<file path="config.mk">
export PLATFORM = asap7
export DESIGN_NAME = sad_min_tracker_ex4
export DESIGN_NICKNAME = d
export VERILOG_FILES = /design/src/rtl/sad_pkg.sv /design/src/rtl/sad_adder_tree16.sv /design/src/rtl/sad_min_tracker_ex4.sv
export SDC_FILE = /design/constraint.sdc
export NUM_CORES = 1
export LEC_CHECK = 0
export CAP_MARGIN = 10
export CORE_ASPECT_RATIO = 1.1
export CORE_UTILIZATION = 59
export CORNER = BC
export CTS_CLUSTER_DIAMETER = 20
export DETAILED_ROUTE_END_ITERATION = 16
export DONT_BUFFER_PORTS = 1
export PLACE_DENSITY = 0.91
export RECOVER_POWER = 100
export SETUP_SLACK_MARGIN = 2.0
export SLEW_MARGIN = 20
export SYNTH_ARGS = -nofsm -noshare
export SYNTH_HDL_FRONTEND = slang
export SYNTH_HIERARCHICAL = 1
export SYNTH_MINIMUM_KEEP_SIZE = 0
export SYNTH_SLANG_ARGS = --single-unit
</file>
<file path="constraint.sdc">
# times in ps, capacitances in fF
create_clock -name Clk -period 700 [get_ports Clk]
set_input_delay 105 -clock Clk [delete_from_list [all_inputs] [get_ports Clk]]
set_output_delay 105 -clock Clk [all_outputs]
set_load 1 [all_outputs]
</file>
<file path="src/rtl/sad_pkg.sv">
// Shared definitions for the custom SAD instruction datapath (EX3 lane generator,
// EX4 min tracker, SAD/min register writeback).
package sad_pkg;

  localparam int NUM_LANES        = 16;
  localparam int DATA_W_DEFAULT   = 32;
  localparam int MAX_ROWS_DEFAULT = 16;

  localparam logic [DATA_W_DEFAULT-1:0] SAD_INIT = '1;

  typedef enum logic {
    IDLE,
    ACCUM
  } sad_state_e;

endpackage

</file>
<file path="src/rtl/sad_adder_tree16.sv">
// Stage A of the EX4 SAD consumer: balanced 16-lane unsigned adder tree (mod 2^DATA_W)
// followed by the stage A register for the row sum and its control/coordinate fields.
module sad_adder_tree16
  import sad_pkg::*;
#(
  parameter int DATA_W = DATA_W_DEFAULT
) (
  input  logic                             Clk,
  input  logic                             Reset,
  input  logic                             valid_i,
  input  logic                             start_i,
  input  logic                             last_i,
  input  logic [NUM_LANES-1:0][DATA_W-1:0] lanes_i,
  input  logic [DATA_W-1:0]                outx_i,
  input  logic [DATA_W-1:0]                outy_i,
  output logic                             valid_o,
  output logic                             start_o,
  output logic                             last_o,
  output logic [DATA_W-1:0]                row_sum_o,
  output logic [DATA_W-1:0]                outx_o,
  output logic [DATA_W-1:0]                outy_o
);

  logic [DATA_W-1:0] l1_sum [8];
  logic [DATA_W-1:0] l2_sum [4];
  logic [DATA_W-1:0] l3_sum [2];
  logic [DATA_W-1:0] row_sum_d;

  logic              valid_q, start_q, last_q;
  logic [DATA_W-1:0] row_sum_q, outx_q, outy_q;

  genvar gi;
  generate
    for (gi = 0; gi < 8; gi++) begin : g_l1
      assign l1_sum[gi] = lanes_i[2*gi] + lanes_i[2*gi+1];
    end
    for (gi = 0; gi < 4; gi++) begin : g_l2
      assign l2_sum[gi] = l1_sum[2*gi] + l1_sum[2*gi+1];
    end
    for (gi = 0; gi < 2; gi++) begin : g_l3
      assign l3_sum[gi] = l2_sum[2*gi] + l2_sum[2*gi+1];
    end
  endgenerate

  assign row_sum_d = l3_sum[0] + l3_sum[1];

  always_ff @(posedge Clk) begin
    if (Reset) begin
      valid_q   <= 1'b0;
      start_q   <= 1'b0;
      last_q    <= 1'b0;
      row_sum_q <= '0;
      outx_q    <= '0;
      outy_q    <= '0;
    end else begin
      valid_q   <= valid_i;
      start_q   <= start_i;
      last_q    <= last_i;
      row_sum_q <= row_sum_d;
      outx_q    <= outx_i;
      outy_q    <= outy_i;
    end
  end

  assign valid_o   = valid_q;
  assign start_o   = start_q;
  assign last_o    = last_q;
  assign row_sum_o = row_sum_q;
  assign outx_o    = outx_q;
  assign outy_o    = outy_q;

endmodule

</file>
<file path="src/rtl/sad_min_tracker_ex4.sv">
// EX4 SAD consumer: reduces each 16-lane row, accumulates rows into a window SAD and
// tracks the minimum window SAD with its candidate coordinates.
module sad_min_tracker_ex4
  import sad_pkg::*;
#(
  parameter int DATA_W   = DATA_W_DEFAULT,
  parameter int MAX_ROWS = MAX_ROWS_DEFAULT
) (
  input  logic              Clk,
  input  logic              Reset,
  input  logic              sad_valid_EX4,
  input  logic              sad_start_EX4,
  input  logic              sad_last_EX4,
  input  logic              clear_min,
  input  logic [DATA_W-1:0] In1_EX4,
  input  logic [DATA_W-1:0] In2_EX4,
  input  logic [DATA_W-1:0] In3_EX4,
  input  logic [DATA_W-1:0] In4_EX4,
  input  logic [DATA_W-1:0] In5_EX4,
  input  logic [DATA_W-1:0] In6_EX4,
  input  logic [DATA_W-1:0] In7_EX4,
  input  logic [DATA_W-1:0] In8_EX4,
  input  logic [DATA_W-1:0] In9_EX4,
  input  logic [DATA_W-1:0] In10_EX4,
  input  logic [DATA_W-1:0] In11_EX4,
  input  logic [DATA_W-1:0] In12_EX4,
  input  logic [DATA_W-1:0] In13_EX4,
  input  logic [DATA_W-1:0] In14_EX4,
  input  logic [DATA_W-1:0] In15_EX4,
  input  logic [DATA_W-1:0] In16_EX4,
  input  logic [DATA_W-1:0] outx_EX4,
  input  logic [DATA_W-1:0] outy_EX4,
  output logic [DATA_W-1:0] sad_out,
  output logic              sad_done,
  output logic [DATA_W-1:0] min_sad,
  output logic [DATA_W-1:0] best_x,
  output logic [DATA_W-1:0] best_y,
  output logic              better,
  output logic [4:0]        row_count,
  output logic              protocol_err
);

  localparam logic [4:0]        ROW_LIMIT = 5'(MAX_ROWS);
  localparam logic [DATA_W-1:0] MIN_INIT  = '1;

  logic [NUM_LANES-1:0][DATA_W-1:0] lanes;
  logic                             a_valid, a_start, a_last;
  logic [DATA_W-1:0]                a_sum, a_outx, a_outy;

  sad_state_e        state_q, state_d;
  logic [DATA_W-1:0] acc_q, acc_d;
  logic [4:0]        row_count_q, row_count_d;
  logic [DATA_W-1:0] sad_out_q, sad_out_d;
  logic              sad_done_q, sad_done_d;
  logic [DATA_W-1:0] min_sad_q, min_sad_d;
  logic [DATA_W-1:0] best_x_q, best_x_d, best_y_q, best_y_d;
  logic              better_q, better_d;
  logic              err_q, err_d;
  logic [DATA_W-1:0] window_sad;
  logic              complete;

  assign lanes = {In16_EX4, In15_EX4, In14_EX4, In13_EX4, In12_EX4, In11_EX4, In10_EX4, In9_EX4,
                  In8_EX4,  In7_EX4,  In6_EX4,  In5_EX4,  In4_EX4,  In3_EX4,  In2_EX4,  In1_EX4};

  sad_adder_tree16 #(.DATA_W(DATA_W)) u_stage_a (
    .Clk       (Clk),
    .Reset     (Reset),
    .valid_i   (sad_valid_EX4),
    .start_i   (sad_start_EX4),
    .last_i    (sad_last_EX4),
    .lanes_i   (lanes),
    .outx_i    (outx_EX4),
    .outy_i    (outy_EX4),
    .valid_o   (a_valid),
    .start_o   (a_start),
    .last_o    (a_last),
    .row_sum_o (a_sum),
    .outx_o    (a_outx),
    .outy_o    (a_outy)
  );

  assign window_sad = (a_start ? '0 : acc_q) + a_sum;

  always_comb begin
    state_d     = state_q;
    acc_d       = acc_q;
    row_count_d = row_count_q;
    sad_out_d   = sad_out_q;
    sad_done_d  = 1'b0;
    better_d    = 1'b0;
    err_d       = err_q;
    complete    = 1'b0;
    // A coincident clear is applied before the completing window is compared.
    min_sad_d   = clear_min ? MIN_INIT : min_sad_q;
    best_x_d    = clear_min ? '0 : best_x_q;
    best_y_d    = clear_min ? '0 : best_y_q;

    if (a_valid) begin
      if (a_start) begin
        if (state_q == ACCUM) err_d = 1'b1;
        if (a_last) begin
          complete = 1'b1;
        end else begin
          acc_d       = a_sum;
          row_count_d = 5'd1;
          state_d     = ACCUM;
        end
      end else if (state_q == IDLE) begin
        err_d = 1'b1;
      end else if (a_last) begin
        complete = 1'b1;
      end else if (row_count_q == ROW_LIMIT) begin
        err_d       = 1'b1;
        state_d     = IDLE;
        row_count_d = '0;
      end else begin
        acc_d       = window_sad;
        row_count_d = row_count_q + 5'd1;
      end
    end

    if (complete) begin
      sad_out_d   = window_sad;
      sad_done_d  = 1'b1;
      state_d     = IDLE;
      row_count_d = '0;
      if (window_sad < min_sad_d) begin
        min_sad_d = window_sad;
        best_x_d  = a_outx;
        best_y_d  = a_outy;
        better_d  = 1'b1;
      end
    end
  end

  always_ff @(posedge Clk) begin
    if (Reset) begin
      state_q     <= IDLE;
      acc_q       <= '0;
      row_count_q <= '0;
      sad_out_q   <= '0;
      sad_done_q  <= 1'b0;
      min_sad_q   <= MIN_INIT;
      best_x_q    <= '0;
      best_y_q    <= '0;
      better_q    <= 1'b0;
      err_q       <= 1'b0;
    end else begin
      state_q     <= state_d;
      acc_q       <= acc_d;
      row_count_q <= row_count_d;
      sad_out_q   <= sad_out_d;
      sad_done_q  <= sad_done_d;
      min_sad_q   <= min_sad_d;
      best_x_q    <= best_x_d;
      best_y_q    <= best_y_d;
      better_q    <= better_d;
      err_q       <= err_d;
    end
  end

  assign sad_out      = sad_out_q;
  assign sad_done     = sad_done_q;
  assign min_sad      = min_sad_q;
  assign best_x       = best_x_q;
  assign best_y       = best_y_q;
  assign better       = better_q;
  assign row_count    = row_count_q;
  assign protocol_err = err_q;

endmodule

</file>
# Yosys cells after proc, flatten, opt, wreduce, memory -nomap -nowiden
# Index checks and enable logic that the tools add are counted.
# word_totals
wordCells	85
ff_bits	268
inputBits	582
out_inout_bits	136
# op_classes
n_eq_ne	6
addsub	17
bitwise	2
n_reduce_logical	7
mux	36
n_lt_le_gt_ge	1
# op_table
cell	n
$add A32 B32 Y32	16
$mux W32	15
$lt A32 B32 Y1	1
$mux W5	5
$mux W1	16
$reduce_and A4 Y1	2
$add A5 B1 Y5 const B	1
$eq A5 B5 Y1 const B	1
$ne A2 B2 Y1 const B	2
$reduce_or A2 Y1	2
$ne A3 B1 Y1 const B	1
$ne A3 B2 Y1 const B	1
$reduce_and A3 Y1	1
$ne A2 B1 Y1 const B	1
$not A1 Y1	2
$reduce_and A2 Y1	1
$reduce_bool A2 Y1	1

# Logic depth before layout (Yosys ltp)
# Gate-level depths: netlist (run 1).
# depth
ltp_word	6
mapped_depth	24
mapped_depth_nobuf	22

# By module
# Netlist (run 1), hierarchy kept.
# by_module_without_submodules
module	seq_area_each_um2	cells_per_inst	area_per_inst_um2	n_inst
sad_min_tracker_ex4	49.280	1655	187.557	1
sad_adder_tree16	28.868	1504	184.233	1

# Worst setup path after synthesis (run 1)
# No wires, ideal clock.
# synth_timing
path_kind	input-to-reg
startpoint	input In10_EX4[2]
endpoint	register u_stage_a.row_sum_q[28], in the netlist u_stage_a/row_sum_o[28]
setup_time_ps	15.0
slack_ps	6.4
stages	21
arrival_time_ps	678.6
path_buffers	1
t_required_ps	685.0
cell_sequence	FAx1 > FAx1 > FAx1 > INVx1 > FAx1 > FAx1 > FAx1 > INVx1 > AND4x1 > BUFx6f > FAx1 > MAJx2 > OA211x2 > OA211x2 > OA21x2 > OA211x2 > AO21x1 > OR3x1 > AND3x1 > XNOR2x2 > AND2x2
# synth_between
elab_chain_len	4
# synth_rtl
element	line	source
start, declared	sad_min_tracker_ex4.sv:24	input logic [DATA_W-1:0] In10_EX4,
$add A32 B32 Y32	sad_adder_tree16.sv:35	assign l1_sum[gi] = lanes_i[2*gi] + lanes_i[2*gi+1];
$add A32 B32 Y32	sad_adder_tree16.sv:38	assign l2_sum[gi] = l1_sum[2*gi] + l1_sum[2*gi+1];
$add A32 B32 Y32	sad_adder_tree16.sv:41	assign l3_sum[gi] = l2_sum[2*gi] + l2_sum[2*gi+1];
$add A32 B32 Y32	sad_adder_tree16.sv:45	assign row_sum_d = l3_sum[0] + l3_sum[1];
end signal, assigned	sad_adder_tree16.sv:59	row_sum_q <= row_sum_d;
end, declared	sad_adder_tree16.sv:30	logic [DATA_W-1:0] row_sum_q, outx_q, outy_q;
# Every way passes these cells.
# A chain may end at the register's enable or synchronous reset.

# Final worst setup path (run 1)
# layout_timing
startpoint	register u_stage_a.start_q, in the netlist u_stage_a/start_o
endpoint	register best_y_q[6], in the netlist best_y[6]
# layout_between
elab_chain_len	5
word_cells_on_any_way	7
cone_classes	add/sub: 1; order compare: 1; mux: 5
# layout_rtl
element	line	source
start, declared	sad_adder_tree16.sv:29	logic valid_q, start_q, last_q;
start signal, assigned	sad_adder_tree16.sv:57	start_q <= start_i;
$mux W32	sad_min_tracker_ex4.sv:82	assign window_sad = (a_start ? '0 : acc_q) + a_sum;
$add A32 B32 Y32	sad_min_tracker_ex4.sv:82	
$lt A32 B32 Y1	sad_min_tracker_ex4.sv:127	if (window_sad < min_sad_d) begin
$mux W32	sad_min_tracker_ex4.sv:127	
$mux W32 (*)	sad_min_tracker_ex4.sv:122	if (complete) begin
end signal, assigned	sad_min_tracker_ex4.sv:156	best_y_q <= best_y_d;
end, declared	sad_min_tracker_ex4.sv:56	logic [DATA_W-1:0] best_x_q, best_x_d, best_y_q, best_y_d;
# Mark *: on every way between the ends. The rest lies on a longest branch, timed or not.

==> run metrics, run 1 <==
hold path cells=1; DP Wirelength=6940 µm; Routed WL=8160 µm; share of post-route cells with drive strength above 1=0.229; Slowest-stage cell, CP=BUFx2; initial core utilization=0.595; register area share after synthesis=0.210; Final Util=0.599; most common cell after layout, fill and taps aside=INVx1; Die Ht=28.3 µm; Synth warnings=33; Final Wtd Congestion=0.674; HP Class=flip-flop to flip-flop; Synth Flop Type=DFFHQNx1; via count of the routed design=25300; Overall Global Routing Usage=0.132; Final ANT Viol Nets=0; cell taking the most area after synthesis=FAx1; CP required=750 ps; number of buffers created by CTS=15; Fin. Hold Viols=0; post-route clock period utilization=0.946; Avg Cell Area, Syn=0.118 µm²; critical path type=flip-flop to flip-flop; arrival time at the worst endpoint=712 ps; Worst Skew=7.81 ps; Clk pin slew, worst setup/hold paths=14 ps; worst reg-to-reg path cell count=15; DRC=0; setup ws final=37.8 ps; clock latency on the worst-skew pair=65 ps; Clock Tree Buf Depth=3; post-detailed-route wirelength per cell=2.50 µm; Post-CTS Hold Buffers=0; Post-Syn Instances=3159; Worst setup SP type=flip-flop; IO buf count=0; max incr delay on CP=86 ps; CP endpoint kind=flip-flop; diode count=0; failing checks=max-capacitance violations, max-slew violations; GRT overflow=0; fin nets=4061; post-CTS resize count=0; clock root buffer=BUFx8; most frequent cells in the layout=INVx1, FAx1, DFFHQNx1; crit-path max FO=74; # placed instances=3231; Slew Limit Fails=214; core area=625 µm²; crit-path most repeated cell=OA211x2; router iterations before antenna repair=4; fill count=2814; DP Worst Slack=-30.7 ps; DRT iter0 DRCs=844; max_slew headroom=-0.417; CTS tree=done; RSZ-0062 raised after global routing=false; setup bufs post-CTS=0; synthesis-stage register bit count=268; crit path cell chain=INVx2, INVx2, OA211x2, OR3x1, OA211x2, AND5x1, OA211x2, AO211x2, OR2x2, OA211x2, AO32x1, AO221x2, BUFx2, OR4x1, OAI21x1; number of global-route vias before repair=24800; Syn Nets=4165; netlist area before placement=372 µm²; Max H-tree Level=1; Die X=25.9 µm; FP Rows=97; full die area=735 µm²; Finished Layout Cells=3256; first-pass GRT wire length=12700 µm; Tmin final=662 ps; largest net degree at the start of global routing=207; post-synth cell types=47; Fmax=1.51 GHz; maxcap violations=2; clk sinks=268; Post-synth ARST share=0; top-area cell type share of the netlist area=0.233; I/O pin total=718; # setup viols final=0; area added between synthesis and finish=0.663%; run status=complete, but fails checks; Least-Margin Pin Slew=454 ps; Vias per Instance=7.76; synth top area cells=FAx1, DFFHQNx1, INVx1
-- sequential cells by signal (all words and copies together) (netlist names) --
signal,flops
acc_q,32
best_x,32
best_y,32
better,1
min_sad,32
protocol_err,1
row_count,5
sad_done,1
sad_out,32
state_q,1
u_stage_a/last_o,1
u_stage_a/outx_o,32
u_stage_a/outy_o,32
u_stage_a/row_sum_o,32
u_stage_a/start_o,1
u_stage_a/valid_o,1
-- final cells by class --
type | count | area (µm²) | area share
multi-input combinational | 1869 | 244 | 0.652
timing repair buffer | 26 | 2.46 | 0.00658
tap | 194 | 5.66 | 0.0151
sequential | 268 | 78.1 | 0.209
clock inverter | 3 | 0.365 | 0.000974
clock buffer | 21 | 5.35 | 0.0143
inverter | 875 | 38.3 | 0.102
-- metal layers --
metal  up-vias  GRT usage  wire length [µm]  share of wire
M2       13700      0.287              2460           0.30
M1        8720          -                 -              -
M6           2          0                 1        0.00012
M4         465     0.0512              1240           0.15
M5           4     0.0456               524          0.064
M3        2354      0.267              3930           0.48
M7           -          0                 2        0.00025
-- synth_stat cells, types with 43 or more instances --
cell / number
NOR2x1: 48
OR2x2: 43
OA21x2: 113
NAND2x1: 101
OAI21x1: 92
OR3x1: 153
BUFx2: 126
OA211x2: 108
XNOR2x2: 93
OR4x1: 116
XOR2x2: 54
INVx1: 874
FAx1: 424
DFFHQNx1: 268
AO21x1: 116
AND2x2: 167
MAJx2: 44
-- worst max-delay path: cells and delay by family (launching register included) --
kind | cells | cell delay, ps
buffers and inverters | 3 | 190
AOI/OAI and AO/OA | 8 | 253
DFF | 1 | 38
and+or+nand+nor | 4 | 113
-- logic make-up (layout without fill, tap and decap cells) --
logic type | after synthesis | in the layout | synth area share
xor+xnor | 151 | 151 | 0.0653
fa+ha+maj | 468 | 468 | 0.248
flops | 268 | 268 | 0.210
compound gates | 536 | 536 | 0.164
simple gates | 714 | 714 | 0.178
buf+inv | 1022 | 925 | 0.134
-- per-stage QoR --
step / area [µm²] / hold WS (ps) / TNS (ps)
global route: 374 / 33.5 / 0
detailed placement: 369 / 35.8 / -125
floorplan: 372 / 34.4 / 0
global placement: 369 / 35.4 / -88.6
CTS: 374 / 34.8 / 0
finish: 374 / 36.3 / 0
-- final timing paths --
path | from | end | slack, ps
worst max register to register | u_stage_a/start_o$_SDFF_PP0_ | best_y[6]$_SDFF_PP0_ | 38
worst max-delay path | u_stage_a/start_o$_SDFF_PP0_ | best_y[6]$_SDFF_PP0_ | 38
worst min-delay path | sad_out[11]$_SDFFE_PP0P_ | sad_out[11]$_SDFFE_PP0P_ | 36
worst min register to register | sad_out[11]$_SDFFE_PP0P_ | sad_out[11]$_SDFFE_PP0P_ | 36
Power of run 1 is left out: the tool's default activity adds up to more than one toggle a clock period on the data nets, which glitch-free logic cannot reach.
==> inputs of run 2 (changes only) <==
- clock period: 700 -> 540 ps (I/O delays scaled with it)
==> run 2 against run 1 <==
Compared with the run above: the flow finishes with violations (negative setup slack); critical path depth grew 5; clock skew up 2.0 ps; final area increased by 4.1%; largest cell class unchanged; critical path type is now primary input to flip-flop; utilization grew 2.5 points; final cell count grew 4.8%; routed wire length up 1.2%; worst hold slack worse by 27 ps; first-iteration DRC count is 15% lower; register-to-register slack worse by 110 ps.
==> run metrics, run 2 (synthesis results as in run 1) <==
CTS tree=done; Least-Margin Pin Slew=253 ps (-201 ps); FP Rows=97 (unchanged); placed cell area=381 µm² (+3.4%); CP endpoint kind=flip-flop; clock root buffer=BUFx8; setup TNS=-4669 ps (-4669 ps); number of buffers created by CTS=15 (unchanged); diode count=0 (unchanged); Sequential cell area=78.1 µm² (unchanged); core area=625 µm² (unchanged); crit-path max FO=3 (-96%); DRT iter0 DRCs=716 (-15%); most frequent cells in the layout=INVx1, FAx1, DFFHQNx1; Worst Skew=9.78 ps (+1.97 ps); Final Cell Area=390 µm² (+4.1%); Die Ht=28.3 µm (unchanged); # placed instances=3372 (+4.4%); M4 WL post-DR=1270 µm (+2.1%); Overall Global Routing Usage=0.134 (+0.00186); DRC=0 (unchanged); post-route clock period utilization=1.13; fin nets=4216 (+3.8%); area added between synthesis and finish=4.84%; failing checks=negative setup slack; share of post-route cells with drive strength above 1=0.270 (+0.0410); Post-CTS Hold Buffers=0 (unchanged); Tmin final=609 ps; WHS=9.82 ps (-26.5 ps); I/O pin total=718 (unchanged); CP required=594 ps (-156 ps); critical path type=primary input to flip-flop; Fmax=1.64 GHz; clk sinks=268 (unchanged); Slew Limit Fails=0 (-100%); initial core utilization=0.595 (unchanged); Max H-tree Level=1 (unchanged); run status=complete, but fails checks; most common cell after layout, fill and taps aside=INVx1; Vias per Instance=7.54 (-2.8%); multi-input combinational cell area=244 µm² (about the same); maxcap violations=0 (-2); clock latency on the worst-skew pair=69 ps (+3 ps); max_slew headroom=0.210 (+0.628); # setup viols final=113 (+113); Routed WL=8250 µm (+1.2%); Worst setup SP type=primary input; post-detailed-route wirelength per cell=2.42 µm (-3.5%); fill count=2741 (-2.6%); number of global-route vias before repair=25400 (+2.1%); WL M3=4080 µm (+3.9%); full die area=735 µm² (unchanged); RSZ-0062 raised after global routing=true; largest net degree at the start of global routing=207 (unchanged); M2 wire length=2410 µm (-2.1%); IO buf count=0 (unchanged); Clock Tree Buf Depth=3 (unchanged); Fin. Hold Viols=0 (unchanged); router iterations before antenna repair=5 (+1); Die X=25.9 µm (unchanged); setup ws final=-68.8 ps (-107 ps); Final ANT Viol Nets=0 (unchanged); GRT overflow=0 (unchanged); DP Wirelength=7110 µm (+2.4%); Clk pin slew, worst setup/hold paths=22 ps (+7 ps); HP Class=primary input to flip-flop; via count of the routed design=25700 (+1.9%); Final Wtd Congestion=0.666 (-1.2%); Finished Layout Cells=3413 (+4.8%); first-pass GRT wire length=12900 µm (+1.3%); arrival time at the worst endpoint=663 ps (-49 ps)
## run 2: per-stage QoR
step	setup WS, ps	utilization
6_report	-68.8	0.624
5_1_grt	-87.0	0.624
4_1_cts	-65.3	0.622
3_5_place_dp	-144	0.610
3_3_place_gp	-123	0.610
2_1_floorplan	-115	-
## run 2: repair_timing
action | 4_1_cts | 5_1_grt
endpoints found under the setup margin | 20 | 22
gates resized for setup | 4 | 16
gates cloned | 0 | 0
pin swaps | 18 | 27
setup buffers | 8 | 10
## run 2: worst paths after layout
check	from	slack (ps)	cells after the start	end
setup / recovery	In11_EX4[2]	-69	20	u_stage_a/row_sum_o[28]$_SDFF_PP0_
hold / removal	outy_EX4[9]	10	1	u_stage_a/outy_o[9]$_SDFF_PP0_
setup reg to reg	u_stage_a/start_o$_SDFF_PP0_	-67	18	best_y[6]$_SDFF_PP0_
hold reg to reg	sad_out[11]$_SDFFE_PP0P_	37	1	sad_out[11]$_SDFFE_PP0P_
## run 2: critical path, cell delays in order
cell	delay, ps
FAx1	49
FAx1	60
FAx1	43
INVx1	15
FAx1	47
FAx1	51
FAx1	45
INVx1	13
AND4x1	29
FAx1	20
MAJx2	25
OA211x2	24
OA211x2	25
OA21x2	21
OA211x2	22
AO21x2	20
OR3x1	21
AND3x1	14
XNOR2x2	20
AND2x2	14
## run 2: area by class of cell
cell class / instances / area share
multi-input combinational: 1869 / 0.626
sequential: 268 / 0.201
inverter: 875 / 0.0991
timing repair buffer: 181 / 0.0420
clock buffer: 21 / 0.0146
tap: 194 / 0.0145
clock inverter: 5 / 0.00310
## run 2: per-layer routing
metal  part of all wire  GRT usage  up-vias
M7                    0          0        -
M6                    0          0        0
M5                0.060     0.0415        2
M4                 0.15     0.0508      458
M3                 0.49      0.277     2403
M2                 0.29      0.288    13800
M1                    -          -     9028
Power of run 2 is left out for the same reason.
